--- src/rtl/node_port_arbiter.sv ---
// Round-robin arbiter sharing one node_controller between the two ring inbound
// ports and local injection; forwards each packet to the routed outbound port.
module node_port_arbiter #(
    parameter int DATA_WIDTH = 32,
    parameter int TIMEOUT    = 16
) (
    input  logic                    clk,
    input  logic                    rst_n,
    input  logic [2:0]              in_valid,
    input  logic [3*DATA_WIDTH-1:0] in_data,
    output logic [2:0]              in_ready,
    output logic                    ctl_enable,
    output logic [1:0]              ctl_source_port,
    output logic [DATA_WIDTH-1:0]   ctl_instruction,
    input  logic [1:0]              ctl_route,
    output logic [2:0]              out_valid,
    output logic [DATA_WIDTH-1:0]   out_data,
    input  logic [2:0]              out_ready,
    output logic                    busy,
    output logic                    stall_alarm,
    output logic                    route_err
);

    localparam int CW = $clog2(TIMEOUT + 1);

    typedef enum logic [1:0] {
        IDLE,
        ROUTE,
        CAPTURE,
        SEND
    } state_t;

    state_t                state_q, state_d;
    logic [DATA_WIDTH-1:0] pkt_q;
    logic [1:0]            src_q;
    logic [1:0]            rr_last_q;
    logic [1:0]            route_q;
    logic [CW-1:0]         wait_q;

    logic                  grant;
    logic [1:0]            winner;
    logic [1:0]            scan;
    logic                  send_done;

    function automatic logic [1:0] next_port(input logic [1:0] p);
        return (p == 2'd2) ? 2'd0 : p + 2'd1;
    endfunction

    // Scan starts one past the last winner so every requester is served within three grants.
    // NOTE: every variable written here gets a default first, otherwise a path that skips
    // an assignment would infer a latch.
    always_comb begin
        grant  = 1'b0;
        winner = 2'd0;
        scan   = next_port(rr_last_q);
        for (int k = 0; k < 3; k++) begin
            if (!grant && in_valid[scan]) begin
                grant  = 1'b1;
                winner = scan;
            end
            scan = next_port(scan);
        end
    end

    assign send_done = (state_q == SEND) && out_ready[route_q];

    always_comb begin
        state_d = state_q;
        unique case (state_q)
            IDLE:    if (grant) state_d = ROUTE;
            ROUTE:   state_d = CAPTURE;
            CAPTURE: state_d = (ctl_route == 2'b11) ? IDLE : SEND;
            SEND:    if (send_done) state_d = IDLE;
            default: state_d = IDLE;
        endcase
    end

    // NOTE: sequential state uses non-blocking assignments so every register samples
    // the pre-edge values of the others.
    always_ff @(posedge clk or negedge rst_n) begin
        if (!rst_n) state_q <= IDLE;
        else        state_q <= state_d;
    end

    always_ff @(posedge clk or negedge rst_n) begin
        if (!rst_n) begin
            pkt_q     <= '0;
            src_q     <= 2'd0;
            rr_last_q <= 2'd2;
            route_q   <= 2'd0;
            wait_q    <= '0;
        end else begin
            if (state_q == IDLE && grant) begin
                pkt_q     <= in_data[winner*DATA_WIDTH +: DATA_WIDTH];
                src_q     <= winner;
                rr_last_q <= winner;
            end
            if (state_q == CAPTURE) route_q <= ctl_route;
            // Counter saturates so the alarm stays asserted until the packet leaves.
            if (state_q != SEND || send_done) wait_q <= '0;
            else if (wait_q != CW'(TIMEOUT))  wait_q <= wait_q + 1'b1;
        end
    end

    assign in_ready        = (state_q == IDLE && grant) ? (3'b001 << winner) : 3'b000;
    assign ctl_enable      = (state_q == ROUTE);
    assign ctl_source_port = src_q;
    assign ctl_instruction = pkt_q;
    assign out_valid       = (state_q == SEND) ? (3'b001 << route_q) : 3'b000;
    assign out_data        = pkt_q;
    assign busy            = (state_q != IDLE);
    assign stall_alarm     = (state_q == SEND) && (wait_q == CW'(TIMEOUT));
    assign route_err       = (state_q == CAPTURE) && (ctl_route == 2'b11);

endmodule

--- config.mk ---
export PLATFORM = ihp-sg13g2
export DESIGN_NAME = node_port_arbiter
export DESIGN_NICKNAME = d
export VERILOG_FILES = /design/src/rtl/node_port_arbiter.sv
export SDC_FILE = /design/constraint.sdc
export NUM_CORES = 1
export LEC_CHECK = 0
export BUFFER_PORTS_ARGS = -buffer_cell sg13g2_buf_2
export CORE_MARGIN = 18
export CORE_UTILIZATION = 40
export DETAILED_ROUTE_END_ITERATION = 12
export PLACE_DENSITY = 0.78
export SLEW_MARGIN = 10
export SYNTH_ARGS = -nofsm -noshare
export SYNTH_HDL_FRONTEND = slang
export SYNTH_SLANG_ARGS = --single-unit
export TNS_END_PERCENT = 10
--- constraint.sdc ---
create_clock -name clk -period 0.94 [get_ports clk]
set_input_delay 0.188 -clock clk [delete_from_list [all_inputs] [get_ports clk]]
set_output_delay 0.188 -clock clk [all_outputs]
set_load 0.01 [all_outputs]
--- ihp-sg13g2_excerpts/config.mk ---
# Some lines of ihp-sg13g2/config.mk
# A value set with ?= is a default, which the design's own settings replace.
export DONT_USE_CELLS += \
sg13g2_lgcp_1 \
sg13g2_sighold \
sg13g2_slgcp_1 \
sg13g2_dfrbp_2
export IO_PLACER_V ?= Metal2
export IO_PLACER_H ?= Metal3
export CORE_MARGIN ?= 17.5
export PLACE_DENSITY ?= 0.65
export MIN_ROUTING_LAYER    ?= Metal2
export MAX_ROUTING_LAYER    ?= Metal5
--- ihp-sg13g2_excerpts/tech.lef ---
# Some lines of ihp-sg13g2/lef/sg13g2_tech.lef
LAYER Metal2
  TYPE ROUTING ;
  DIRECTION VERTICAL ;
  PITCH 0.48 ;
  WIDTH 0.20 ;
END Metal2
LAYER Metal3
  TYPE ROUTING ;
  DIRECTION HORIZONTAL ;
  PITCH 0.42 ;
  WIDTH 0.20 ;
END Metal3
LAYER Metal4
  TYPE ROUTING ;
  DIRECTION VERTICAL ;
  PITCH 0.48 ;
  WIDTH 0.20 ;
END Metal4
LAYER Metal5
  TYPE ROUTING ;
  DIRECTION HORIZONTAL ;
  PITCH 0.42 ;
  WIDTH 0.20 ;
END Metal5
# Some lines of ihp-sg13g2/lef/sg13g2_stdcell.lef
SITE CoreSite
  CLASS CORE ;
  SIZE 0.48 BY 3.78 ;
END CoreSite
--- ihp-sg13g2_excerpts/setRC.tcl ---
# Some lines of ihp-sg13g2/setRC.tcl
# kohm/um and pF/um, for estimates until the routed wires are extracted.
set_layer_rc -layer Metal2 -resistance 2.53519E-03 -capacitance 1.69121E-04
set_layer_rc -layer Metal3 -resistance 1.54329E-03 -capacitance 1.82832E-04
set_layer_rc -layer Metal4 -resistance 6.31424E-04 -capacitance 1.66454E-04
set_layer_rc -layer Metal5 -resistance 6.84051E-04 -capacitance 8.57431E-05
set_wire_rc -signal -resistance 2.07259E-03 -capacitance 1.73072E-04
set_wire_rc -clock -resistance 2.48603E-03 -capacitance 1.44812E-04
--- ihp-sg13g2_excerpts/cells.lib ---
/* An excerpt, not the whole library; the values are those that the flow read. It holds, for a
   selection of cell families, the type with the most total area after synthesis (run 1). It also
   covers part of the worst setup path after layout (run 1). Delay tables are given for some arcs of
   that path, cut to the rows and columns near its slews and loads. The other tables are samples,
   cut to their first index points. Other cells, attributes and tables are omitted. */
/* ihp-sg13g2/lib/sg13g2_stdcell_typ_1p20V_25C.lib */
library (sg13g2_stdcell_typ_1p20V_25C) {
  delay_model : table_lookup;
  capacitive_load_unit (1,pf);
  leakage_power_unit : "1pW";
  time_unit : "1ns";
  voltage_unit : "1V";
  input_threshold_pct_fall : 50;
  input_threshold_pct_rise : 50;
  nom_temperature : 25;
  nom_voltage : 1.2;
  output_threshold_pct_fall : 50;
  output_threshold_pct_rise : 50;
  slew_lower_threshold_pct_fall : 20;
  slew_lower_threshold_pct_rise : 20;
  slew_upper_threshold_pct_fall : 80;
  slew_upper_threshold_pct_rise : 80;
  operating_conditions (sg13g2_stdcell_typ_1p20V_25C) {
    process : 1;
    temperature : 25;
    voltage : 1.2;
  }
  power_lut_template (POWER_7x7ds1) {
    variable_1 : input_transition_time;
    variable_2 : total_output_net_capacitance;
  }
  lu_table_template (TIMING_DELAY_7x7ds1) {
    variable_1 : input_net_transition;
    variable_2 : total_output_net_capacitance;
  }
  power_lut_template (passive_POWER_7x1ds1) {
    variable_1 : input_transition_time;
  }
  cell (sg13g2_a22oi_1) {
    area : 10.8486;
    cell_leakage_power : 138.865;
    pin (Y) {
      direction : "output";
      function : "!((A1*A2)+(B1*B2))";
      max_capacitance : 0.3;
      internal_power () {
        related_pin : "B2";
        rise_power (POWER_7x7ds1) {
          index_1 ("0.0186, 0.0966, 0.174");
          index_2 ("0.001, 0.0234, 0.039");
          values ( \
            "0.00281697, 0.00308297, 0.00307013", \
            "0.0025287, 0.00283682, 0.00290259", \
            "0.00258575, 0.00281569, 0.0028064" \
          );
        }
      }
    }
    pin (A1) {
      direction : "input";
      capacitance : 0.00310361;
      rise_capacitance : 0.00308057;
      fall_capacitance : 0.00312665;
    }
    pin (A2) {
      direction : "input";
      capacitance : 0.00309569;
      rise_capacitance : 0.00314706;
      fall_capacitance : 0.00304433;
    }
    pin (B1) {
      direction : "input";
      capacitance : 0.00303787;
      rise_capacitance : 0.00317505;
      fall_capacitance : 0.0029007;
    }
    pin (B2) {
      direction : "input";
      capacitance : 0.00301539;
      rise_capacitance : 0.00307879;
      fall_capacitance : 0.002952;
    }
  }
  cell (sg13g2_and2_1) {
    area : 9.072;
    cell_leakage_power : 137.61;
    pin (X) {
      direction : "output";
      function : "(A*B)";
      max_capacitance : 0.3;
      timing () {
        related_pin : "B";
        timing_sense : positive_unate;
        timing_type : combinational;
        cell_fall (TIMING_DELAY_7x7ds1) {
          index_1 ("0.0186, 0.0966");
          index_2 ("0.001, 0.0234");
          values ( \
            "0.0614448, 0.117965", \
            "0.0973659, 0.155017" \
          );
        }
      }
    }
    pin (A) {
      direction : "input";
      capacitance : 0.00254256;
      rise_capacitance : 0.00254437;
      fall_capacitance : 0.00254074;
    }
    pin (B) {
      direction : "input";
      capacitance : 0.00253612;
      rise_capacitance : 0.0025895;
      fall_capacitance : 0.00248274;
    }
  }
  cell (sg13g2_buf_1) {
    area : 7.2576;
    pin (X) {
      direction : "output";
      function : "A";
      max_capacitance : 0.3;
      timing () {
        related_pin : "A";
        timing_sense : positive_unate;
        timing_type : combinational;
        cell_fall (TIMING_DELAY_7x7ds1) {
          index_1 ("0.0186, 0.0966");
          index_2 ("0.001, 0.0234, 0.039");
          values ( \
            "0.0526983, 0.107891, 0.142774", \
            "0.0854813, 0.142136, 0.177085" \
          );
        }
      }
    }
    pin (A) {
      direction : "input";
      capacitance : 0.00226339;
      rise_capacitance : 0.00229273;
      fall_capacitance : 0.00223405;
    }
  }
  cell (sg13g2_dfrbpq_1) {
    area : 48.9888;
    cell_leakage_power : 510.516;
    pin (Q) {
      direction : "output";
      function : "IQ";
      max_capacitance : 0.3;
    }
    pin (CLK) {
      direction : "input";
      capacitance : 0.00276968;
      rise_capacitance : 0.00296935;
      fall_capacitance : 0.00253673;
      internal_power () {
        rise_power (passive_POWER_7x1ds1) {
          index_1 ("0.0186, 0.0966, 0.174");
          values ( \
            "0.0110468, 0.0106605, 0.0106869" \
          );
        }
      }
    }
    pin (D) {
      direction : "input";
      capacitance : 0.00141962;
      rise_capacitance : 0.00140953;
      fall_capacitance : 0.00142972;
    }
    pin (RESET_B) {
      direction : "input";
      capacitance : 0.00508666;
      rise_capacitance : 0.00509659;
      fall_capacitance : 0.00507838;
    }
    ff (IQ,IQN) {
      clear : "RESET_B'";
      clocked_on : "CLK";
      next_state : "D";
    }
  }
  cell (sg13g2_nand2_2) {
    area : 10.8864;
    pin (Y) {
      direction : "output";
      function : "!(A*B)";
      max_capacitance : 0.6;
      timing () {
        related_pin : "A";
        timing_sense : negative_unate;
        timing_type : combinational;
        cell_fall (TIMING_DELAY_7x7ds1) {
          index_1 ("0.0966, 0.174");
          index_2 ("0.001, 0.0468");
          values ( \
            "0.0486642, 0.169885", \
            "0.0604594, 0.205843" \
          );
        }
      }
    }
    pin (A) {
      direction : "input";
      capacitance : 0.00559162;
      rise_capacitance : 0.00568422;
      fall_capacitance : 0.00549903;
    }
    pin (B) {
      direction : "input";
      capacitance : 0.00571313;
      rise_capacitance : 0.00595231;
      fall_capacitance : 0.00547395;
    }
  }
  cell (sg13g2_nor2_2) {
    area : 10.8864;
    pin (Y) {
      direction : "output";
      function : "!(A+B)";
      max_capacitance : 0.3;
      timing () {
        related_pin : "A";
        timing_sense : negative_unate;
        timing_type : combinational;
        cell_rise (TIMING_DELAY_7x7ds1) {
          index_1 ("0.0186, 0.0966, 0.174");
          index_2 ("0.001, 0.0234");
          values ( \
            "0.0393946, 0.106203", \
            "0.0627281, 0.136898", \
            "0.0745904, 0.16073" \
          );
        }
      }
    }
    pin (A) {
      direction : "input";
      capacitance : 0.00580332;
      rise_capacitance : 0.0057576;
      fall_capacitance : 0.00584904;
    }
    pin (B) {
      direction : "input";
      capacitance : 0.00560432;
      rise_capacitance : 0.00575112;
      fall_capacitance : 0.00545751;
    }
  }
  cell (sg13g2_o21ai_1) {
    area : 9.072;
    cell_leakage_power : 126.64;
    pin (Y) {
      direction : "output";
      function : "!((A1+A2)*B1)";
      max_capacitance : 0.3;
    }
    pin (A1) {
      direction : "input";
      capacitance : 0.00337155;
      rise_capacitance : 0.00346418;
      fall_capacitance : 0.00327892;
    }
    pin (A2) {
      direction : "input";
      capacitance : 0.0033406;
      rise_capacitance : 0.00352754;
      fall_capacitance : 0.00315366;
    }
    pin (B1) {
      direction : "input";
      capacitance : 0.00320963;
      rise_capacitance : 0.00329962;
      fall_capacitance : 0.00311964;
    }
  }
}
Cells and area after synthesis (run 1), for the excerpt's cell types
{"cell_type": "dfrbpq_1", "n": 44, "area_um2": 2155.5}
{"cell_type": "a22oi_1", "n": 34, "area_um2": 368.9}
{"cell_type": "o21ai_1", "n": 35, "area_um2": 317.5}
{"cell_type": "and2_1", "n": 34, "area_um2": 308.4}
{"cell_type": "buf_1", "n": 42, "area_um2": 304.8}
{"cell_type": "nor2_2", "n": 1, "area_um2": 10.9}
{"cell_type": "types not in the excerpt (19)", "n": 98, "area_um2": 936.2}
{"cell_type": "all cells", "n": 288, "area_um2": 4402.3}

Worst setup path after layout (run 1), arc by arc
Extracted parasitics: loads include the wires, and delays are computed at the effective capacitance, not at the whole load.
{"block": "layout_path_start", "path_type": "register to output", "launch_clk_at_ns": 0.2290}
{"cell_type": "dfrbpq_2", "pins": "CLK->Q", "edge_in_out": "rise->fall", "input_wire_delay_ns": 0.0000, "in_slew_ns": 0.0455, "load_pF": 0.0179, "arc_delay_ns": 0.2027}
{"cell_type": "and2_1", "pins": "B->X", "edge_in_out": "fall->fall", "input_wire_delay_ns": 0.0002, "in_slew_ns": 0.0402, "load_pF": 0.0091, "arc_delay_ns": 0.0920}
{"cell_type": "buf_1", "pins": "A->X", "edge_in_out": "fall->fall", "input_wire_delay_ns": 0.0001, "in_slew_ns": 0.0382, "load_pF": 0.0038, "arc_delay_ns": 0.0678}
{"cell_type": "o21ai_1", "pins": "A2->Y", "edge_in_out": "fall->rise", "input_wire_delay_ns": 0.0000, "in_slew_ns": 0.0224, "load_pF": 0.0108, "arc_delay_ns": 0.1288}
{"cell_type": "nand2_2", "pins": "A->Y", "edge_in_out": "rise->fall", "input_wire_delay_ns": 0.0001, "in_slew_ns": 0.1375, "load_pF": 0.0094, "arc_delay_ns": 0.0795}
{"cell_type": "buf_8", "pins": "A->X", "edge_in_out": "fall->fall", "input_wire_delay_ns": 0.0001, "in_slew_ns": 0.0578, "load_pF": 0.0155, "arc_delay_ns": 0.0868}
{"cell_type": "nor2_2", "pins": "A->Y", "edge_in_out": "fall->rise", "input_wire_delay_ns": 0.0003, "in_slew_ns": 0.0226, "load_pF": 0.0031, "arc_delay_ns": 0.0470}
{"cell_type": "buf_2", "pins": "A->X", "edge_in_out": "rise->rise", "input_wire_delay_ns": 0.0000, "in_slew_ns": 0.0311, "load_pF": 0.0133, "arc_delay_ns": 0.0809}
{"block": "layout_capture", "arrival_ns": 1.0153, "required_time_ns": 0.7520, "path_slack_ns": -0.2633}

==> flow_metrics.tcl, run 1 <==
set metrics [dict create \
    status "finished with violations" \
    violations "negative setup slack" \
    synth_area_leader_cell "dfrbpq_1" \
    grt_antenna_before_repair 0 \
    ant_nets 0 \
    drc 0 \
    slew_viol_final 0 \
    vdd_drop_max_uv 14500 \
    cp_max_fo 5 \
    slowest_delay_ns 0.20 \
    drv_fanout 0 \
    grt_pass1_wl_microns 20100 \
    fin_nets 601 \
    seq_area_frac_synth 0.490 \
    dpl_cell_area_sq_mm 0.00642 \
    critPathLaunchType "register" \
    clock_path_buffers 2 \
    hold_path_class "input pin to register" \
    fp.dieW_microns 141 \
    p_total_mw 9.17 \
    crit_path_end_kind "primary output" \
    tap_cells 0 \
    fin_util 0.643 \
    grt_max_degree 9 \
    clock-sinks 44 \
    n_fill_cell 548 \
    cts-root-buf "buf_4" \
    slew_headroom 0.914 \
    grt_overflow 0 \
    max_freq_ghz 0.831 \
    rsz0062_at_grt "true" \
    clk_latency_ns 0.23 \
    dieArea_sq_mm 0.0199 \
    grt_use_total 0.0922 \
    crit_type "register to primary output" \
    synthesis.area_sq_mm 0.00440 \
    vias_per_cell 5.39 \
    worstPathArrival_ns 1.02 \
    syn_nets 394 \
    area_growth_pct 55.9 \
    cts_max_level 3 \
    wl_per_cell_microns 27.5 \
    first_global_vias 2869 \
    dr_total_vias 2677 \
    syn_avg_cell_area_sq_um 15.3 \
    finalWorstSetupSlack_ns -0.263 \
    finalSetupTns_ns -8.02 \
    synth_compound_area_frac 0.235 \
    crit_chain "and2_1 -> buf_1 -> o21ai_1 -> nand2_2 -> buf_8 -> nor2_2 -> buf_2" \
    muxShareOfSynthArea 0.00824 \
    worstPathRequired_ns 0.75 \
    syn_inst 288 \
    post-route-period-util 1.28 \
    cts_tree "built" \
    drt-initial-drc-count 180 \
    cp_slowest_cell "dfrbpq_2" \
    core_area_sq_mm 0.0107 \
    synth_xor_area_frac 0.0132 \
    preCtsSetupSlack_ns -0.179 \
    drive_above_1_share 0.505 \
    leakage_nw 299 \
    num_io_pins 182 \
    cts_buffers 9 \
    clk_pin_slew_ns 0.05 \
    synth_comb_area_leader "compound AO/OA/AOI/OAI gates" \
    synth-seq-cells 44 \
    synth_simple_gate_area_frac 0.147 \
    tightest_slew_ns 0.216 \
    p_per_area_mw_per_mm2 1340 \
    skew_ns 0.00439 \
    min_period_ns 1.20 \
    synth_cell_types 25 \
    routed_wl_microns 13700 \
    cts.hold.buffers_added 0 \
    synthTopCellsByArea "dfrbpq_1 49%, a22oi_1 8.4%, a21oi_1 7.6%" \
    setup_viol 40 \
    yosysWarnings 1 \
    maxCapViolations 0 \
    dp_hpwl_microns 11200 \
    num_rows 27 \
    initial_core_util 0.412 \
    finalInstanceArea_sq_mm 0.00686 \
    synth_top_area_frac 0.490 \
    n_antenna_cell 0 \
    first_pass_iters 6 \
    gp_congestion 0.585 \
    hold_viol 0 \
    die_h_microns 141 \
    io_buffers 181 \
]
-- sequential cells by signal (all words and copies together) (netlist names) --
name,cells
state_q,2
route_q,2
ctl_instruction,32
ctl_source_port,2
rr_last_q,1
wait_q,5
-- layer usage --
| metal | global-route usage | wire [microns] | up-vias |
|---|---|---|---|
| Metal4 | 0 | 218 | 0 |
| Metal1 | - | - | 1433 |
| Metal5 | 0 | 0 | - |
| Metal2 | 0.242 | 7680 | 1185 |
| Metal3 | 0.139 | 5790 | 59 |
-- worst paths after layout --
check | end | start | slack [ns] | cells past startpoint
max | in_ready[0] | rr_last_q[1]$_DFFE_PN1P_ | -0.26 | 7
min | ctl_instruction[24]$_DFFE_PN0P_ | in_data[24] | 0.16 | 3
max reg2reg | ctl_instruction[9]$_DFFE_PN0P_ | rr_last_q[1]$_DFFE_PN1P_ | -0.24 | 8
min reg2reg | ctl_source_port[1]$_DFFE_PN0P_ | ctl_source_port[1]$_DFFE_PN0P_ | 0.31 | 2
max in group asynchronous | ctl_instruction[18]$_DFFE_PN0P_ | rst_n | 0.43 | 2
min in group asynchronous | ctl_instruction[10]$_DFFE_PN0P_ | rst_n | 0.23 | 1
-- where the power goes --
group	internal [mW]	switching (mW)
sequential	3.71	0.438
clock	0.365	0.426
combinational	2.29	1.95
-- cell usage in the layout, fill, tap and decap left out, drive strengths merged --
| cell | synthesis | final |
|---|---|---|
| buf | 51 | 256 |
| dfrbpq | 44 | 44 |
| a21oi | 37 | 37 |
| o21ai | 35 | 35 |
| and2 | 34 | 34 |
| a22oi | 34 | 34 |
| inv | 7 | 11 |
| nor2 | 11 | 11 |
| nand2 | 7 | 7 |
| nand2b | 6 | 6 |
| nor3 | 6 | 6 |
| nor2b | 4 | 4 |
| nand3 | 2 | 2 |
| mux2 | 2 | 2 |
| xor2 | 2 | 2 |
| xnor2 | 2 | 2 |
| nor4 | 1 | 1 |
| nand3b | 1 | 1 |
| a21o | 1 | 1 |
| nand4 | 1 | 1 |
-- Yosys cell counts, drive strengths merged --
library cell and instances:
a21o 1, a21oi 37, a22oi 34, and2 34, buf 51, dfrbpq 44
inv 7, mux2 2, nand2 7, nand2b 6, nand3 2, nand3b 1
nand4 1, nor2 11, nor2b 4, nor3 6, nor4 1, o21ai 35
xnor2 2, xor2 2
-- critical path, delay by kind of cell, from the launching register on --
kind / cells / cell delay, ns
compound gates: 1 / 0.13
buf+inv: 3 / 0.24
flops: 1 / 0.20
simple gates: 3 / 0.22
-- metrics by stage --
step / hold WS (ns) / instances
after global routing: 0.139 / 497
after global placement: 0.285 / 474
after detailed placement: 0.300 / 474
final: 0.158 / 497
after floorplan: 0.285 / 288
after CTS: 0.152 / 493
-- kinds of logic (layout without fill, tap and decap cells) --
group | count (synthesis) | count (layout)
DFF | 44 | 44
muxes | 2 | 2
AOI/OAI and AO/OA | 107 | 107
xor gates and xnor gates | 4 | 4
and+or+nand+nor | 73 | 73
buffers and inverters | 58 | 267
-- timing repair --
action / in CTS / in global routing
endpoints found under the hold margin: 0 / 0
setup endpoints to repair: 41 / 44
pin swaps: 4 / 6
gates cloned: 0 / 0
setup buffers: 6 / 4
resized for setup: 20 / 18
-- cell type report --
type,count,area (sq um),area share
clock buffers,9,131,0.0190
multi-input cells,186,1840,0.268
clock inverters,4,21.8,0.00317
repair buffers,247,2670,0.389
inverters,7,39.9,0.00582
flip-flops and latches,44,2170,0.316
(Power assumes the default switching activity.)
==> inputs of run 2 (changes only) <==
--- a/config.mk
+++ b/config.mk
@@ -6,6 +6,7 @@
 export NUM_CORES = 1
 export LEC_CHECK = 0
 export BUFFER_PORTS_ARGS = -buffer_cell sg13g2_buf_2
+export CORE_ASPECT_RATIO = 0.5
 export CORE_MARGIN = 18
 export CORE_UTILIZATION = 40
 export DETAILED_ROUTE_END_ITERATION = 12
==> run 2 against run 1 <==
Net effect:
- the run still ends with negative setup slack unresolved
- worst setup slack improved by 0.10 ns
- via count increased by 7.6%
- cell area increased by 2.9%
- combinational power increased by 2%
- routed wire length increased by 3.8%
- clock-buffer cell count increased by 3
==> flow_metrics.tcl, run 2 (synthesis gave the netlist of run 1 again) <==
set metrics [dict create \
    crit_chain "and2_1 -> o21ai_1 -> buf_2 -> buf_8 -> nor2_2 -> buf_2" \
    max_freq_ghz 0.907 \
    leakage_nw 294 \
    finalSetupTns_ns -4.28 \
    dpl_cell_area_sq_mm 0.00634 \
    preCtsSetupSlack_ns -0.124 \
    worstReg2RegStart "rr_last_q[1]$_DFFE_PN1P_" \
    p_int_mw 6.76 \
    cts_tree "built" \
    fin_hold_ws_ns 0.225 \
    combPwrFrac 0.445 \
    cp_max_fo 6 \
    wl_per_cell_microns 27.8 \
    critPathLaunchType "register" \
    first_global_vias 2894 \
    dr_wl_metal4_microns 747 \
    p_per_area_mw_per_mm2 1370 \
    tap_cells 0 \
    initial_core_util 0.415 \
    area_growth_pct 60.3 \
    slew_viol_final 0 \
    ant_nets 0 \
    dp_hpwl_microns 11100 \
    switching_share 0.303 \
    critical_path_buf_inv_count 3 \
    reg2reg_depth 10 \
    largest_reg_flops 32 \
    crit_end "in_ready[0]" \
    finalInstanceArea_sq_mm 0.00706 \
    cts-root-buf "buf_8" \
    clock_path_buffers 2 \
    setup_viol 42 \
    drive_above_1_share 0.497 \
    num_io_pins 182 \
    cts.hold.buffers_added 0 \
    finalWorstSetupSlack_ns -0.163 \
    maxCapViolations 0 \
    vias_per_cell 5.64 \
    path_delay_family "buffers and inverters" \
    wl_metal3_microns 4700 \
    grt_pass1_wl_microns 21000 \
    p_total_mw 9.70 \
    hold_path_class "input pin to register" \
    mostFrequentLayoutCells "194 x buf_2, 40 x dfrbpq_1, 35 x a21oi_1, 35 x o21ai_1, 35 x buf_1" \
    core_area_sq_mm 0.0106 \
    wl_metal2_microns 8750 \
    n_antenna_cell 0 \
    seq_power_share 0.427 \
    status "finished with violations" \
    routed_wl_microns 14200 \
    first_pass_iters 4 \
    grt_max_degree 9 \
    grt_antenna_before_repair 0 \
    clk_pin_slew_ns 0.03 \
    die_h_microns 110 \
    worstPathRequired_ns 0.75 \
    fp.dieW_microns 184 \
    gp_congestion 0.558 \
    dieArea_sq_mm 0.0203 \
    drt-initial-drc-count 162 \
    drv_fanout 0 \
    final_common_cell "buf_2" \
    regArea_sq_mm 0.00216 \
    clock-sinks 44 \
    cp-startpoint "rr_last_q[1]$_DFFE_PN1P_" \
    post-route-period-util 1.17 \
    cts_buffers 9 \
    slowest_delay_ns 0.20 \
    dr_total_vias 2880 \
    num_rows 19 \
    grt_use_total 0.0901 \
    io_buffers 181 \
    slew_headroom 0.909 \
    grt_overflow 0 \
    violations "negative setup slack" \
    rrSetupSlack_ns -0.15 \
    cp_common_cell "buf_2" \
    n_fill_cell 511 \
    vdd_drop_max_uv 11200 \
    skew_ns 0.00295 \
    cts_max_level 3 \
    min_period_ns 1.10 \
    r2r_end "ctl_source_port[1]$_DFFE_PN0P_" \
    rsz0062_at_grt "true" \
    drc 0 \
    crit_path_end_kind "primary output" \
    cp_slowest_cell "dfrbpq_2" \
    hold_viol 0 \
    pwr-share-clk 0.128 \
    power.net_switching_mw 2.94 \
    crit_type "register to primary output" \
    tightest_slew_ns 0.228 \
    worstPathArrival_ns 0.91 \
    path_depth 6 \
    fin_nets 612 \
    clk_latency_ns 0.17 \
    multi_input_area_sq_mm 0.00184 \
]
-- run 2: power by group through the flow --
stage	clock network, mW	registers (mW)	logic, mW
2_1_floorplan	0	4.17	1.77
3_3_place_gp	0	4.13	3.73
3_5_place_dp	0	4.14	3.81
4_1_cts	1.25	4.13	4.17
5_1_grt	1.33	4.22	4.64
6_report	1.24	4.15	4.31
-- run 2: stage by stage --
stage	util	std cells
CTS	0.657	509
detailed placement	0.597	469
global route	0.665	511
finish	0.665	511
global placement	0.597	469
floorplan	-	288
-- run 2: worst reg2reg max path, delay by kind of cell (launching register included) --
family	cells	stage delay (ns)
AO/OA/AOI/OAI	2	0.18
flip-flops	1	0.20
buffers and inverters	7	0.48
AND/OR/NAND/NOR	1	0.09
-- run 2: layer usage --
layer   up-vias  GRT usage  part of all wire
Metal5        -          0                 0
Metal4        0    0.00179             0.053
Metal2     1309      0.262              0.62
Metal1     1453          -                 -
Metal3      118      0.115              0.33
-- run 2: final cells by class --
cell class              count  area share
clock buffers              12      0.0332
clock inverters             4     0.00308
inverters                   7     0.00565
multi-input cells         186       0.261
flip-flops and latches     44       0.306
repair buffers            258       0.391
-- run 2: worst min path at each step --
stage / slack, ns / to / cells past startpoint / start
2_1_floorplan: 0.29 / ctl_instruction[0]$_DFFE_PN0P_ / 0 / rst_n
3_3_place_gp: 0.29 / ctl_source_port[1]$_DFFE_PN0P_ / 2 / ctl_source_port[1]$_DFFE_PN0P_
3_5_place_dp: 0.32 / ctl_source_port[1]$_DFFE_PN0P_ / 2 / ctl_source_port[1]$_DFFE_PN0P_
4_1_cts: 0.22 / ctl_instruction[17]$_DFFE_PN0P_ / 3 / in_data[17]
5_1_grt: 0.22 / ctl_instruction[17]$_DFFE_PN0P_ / 3 / in_data[81]
6_report: 0.23 / ctl_instruction[18]$_DFFE_PN0P_ / 3 / in_data[18]
-- run 2: what timing repair did --
item / CTS / global route
pin swaps: 14 / 9
resized for setup: 29 / 15
endpoints found under the setup margin: 38 / 43
setup buffers: 24 / 4
cloned: 0 / 0
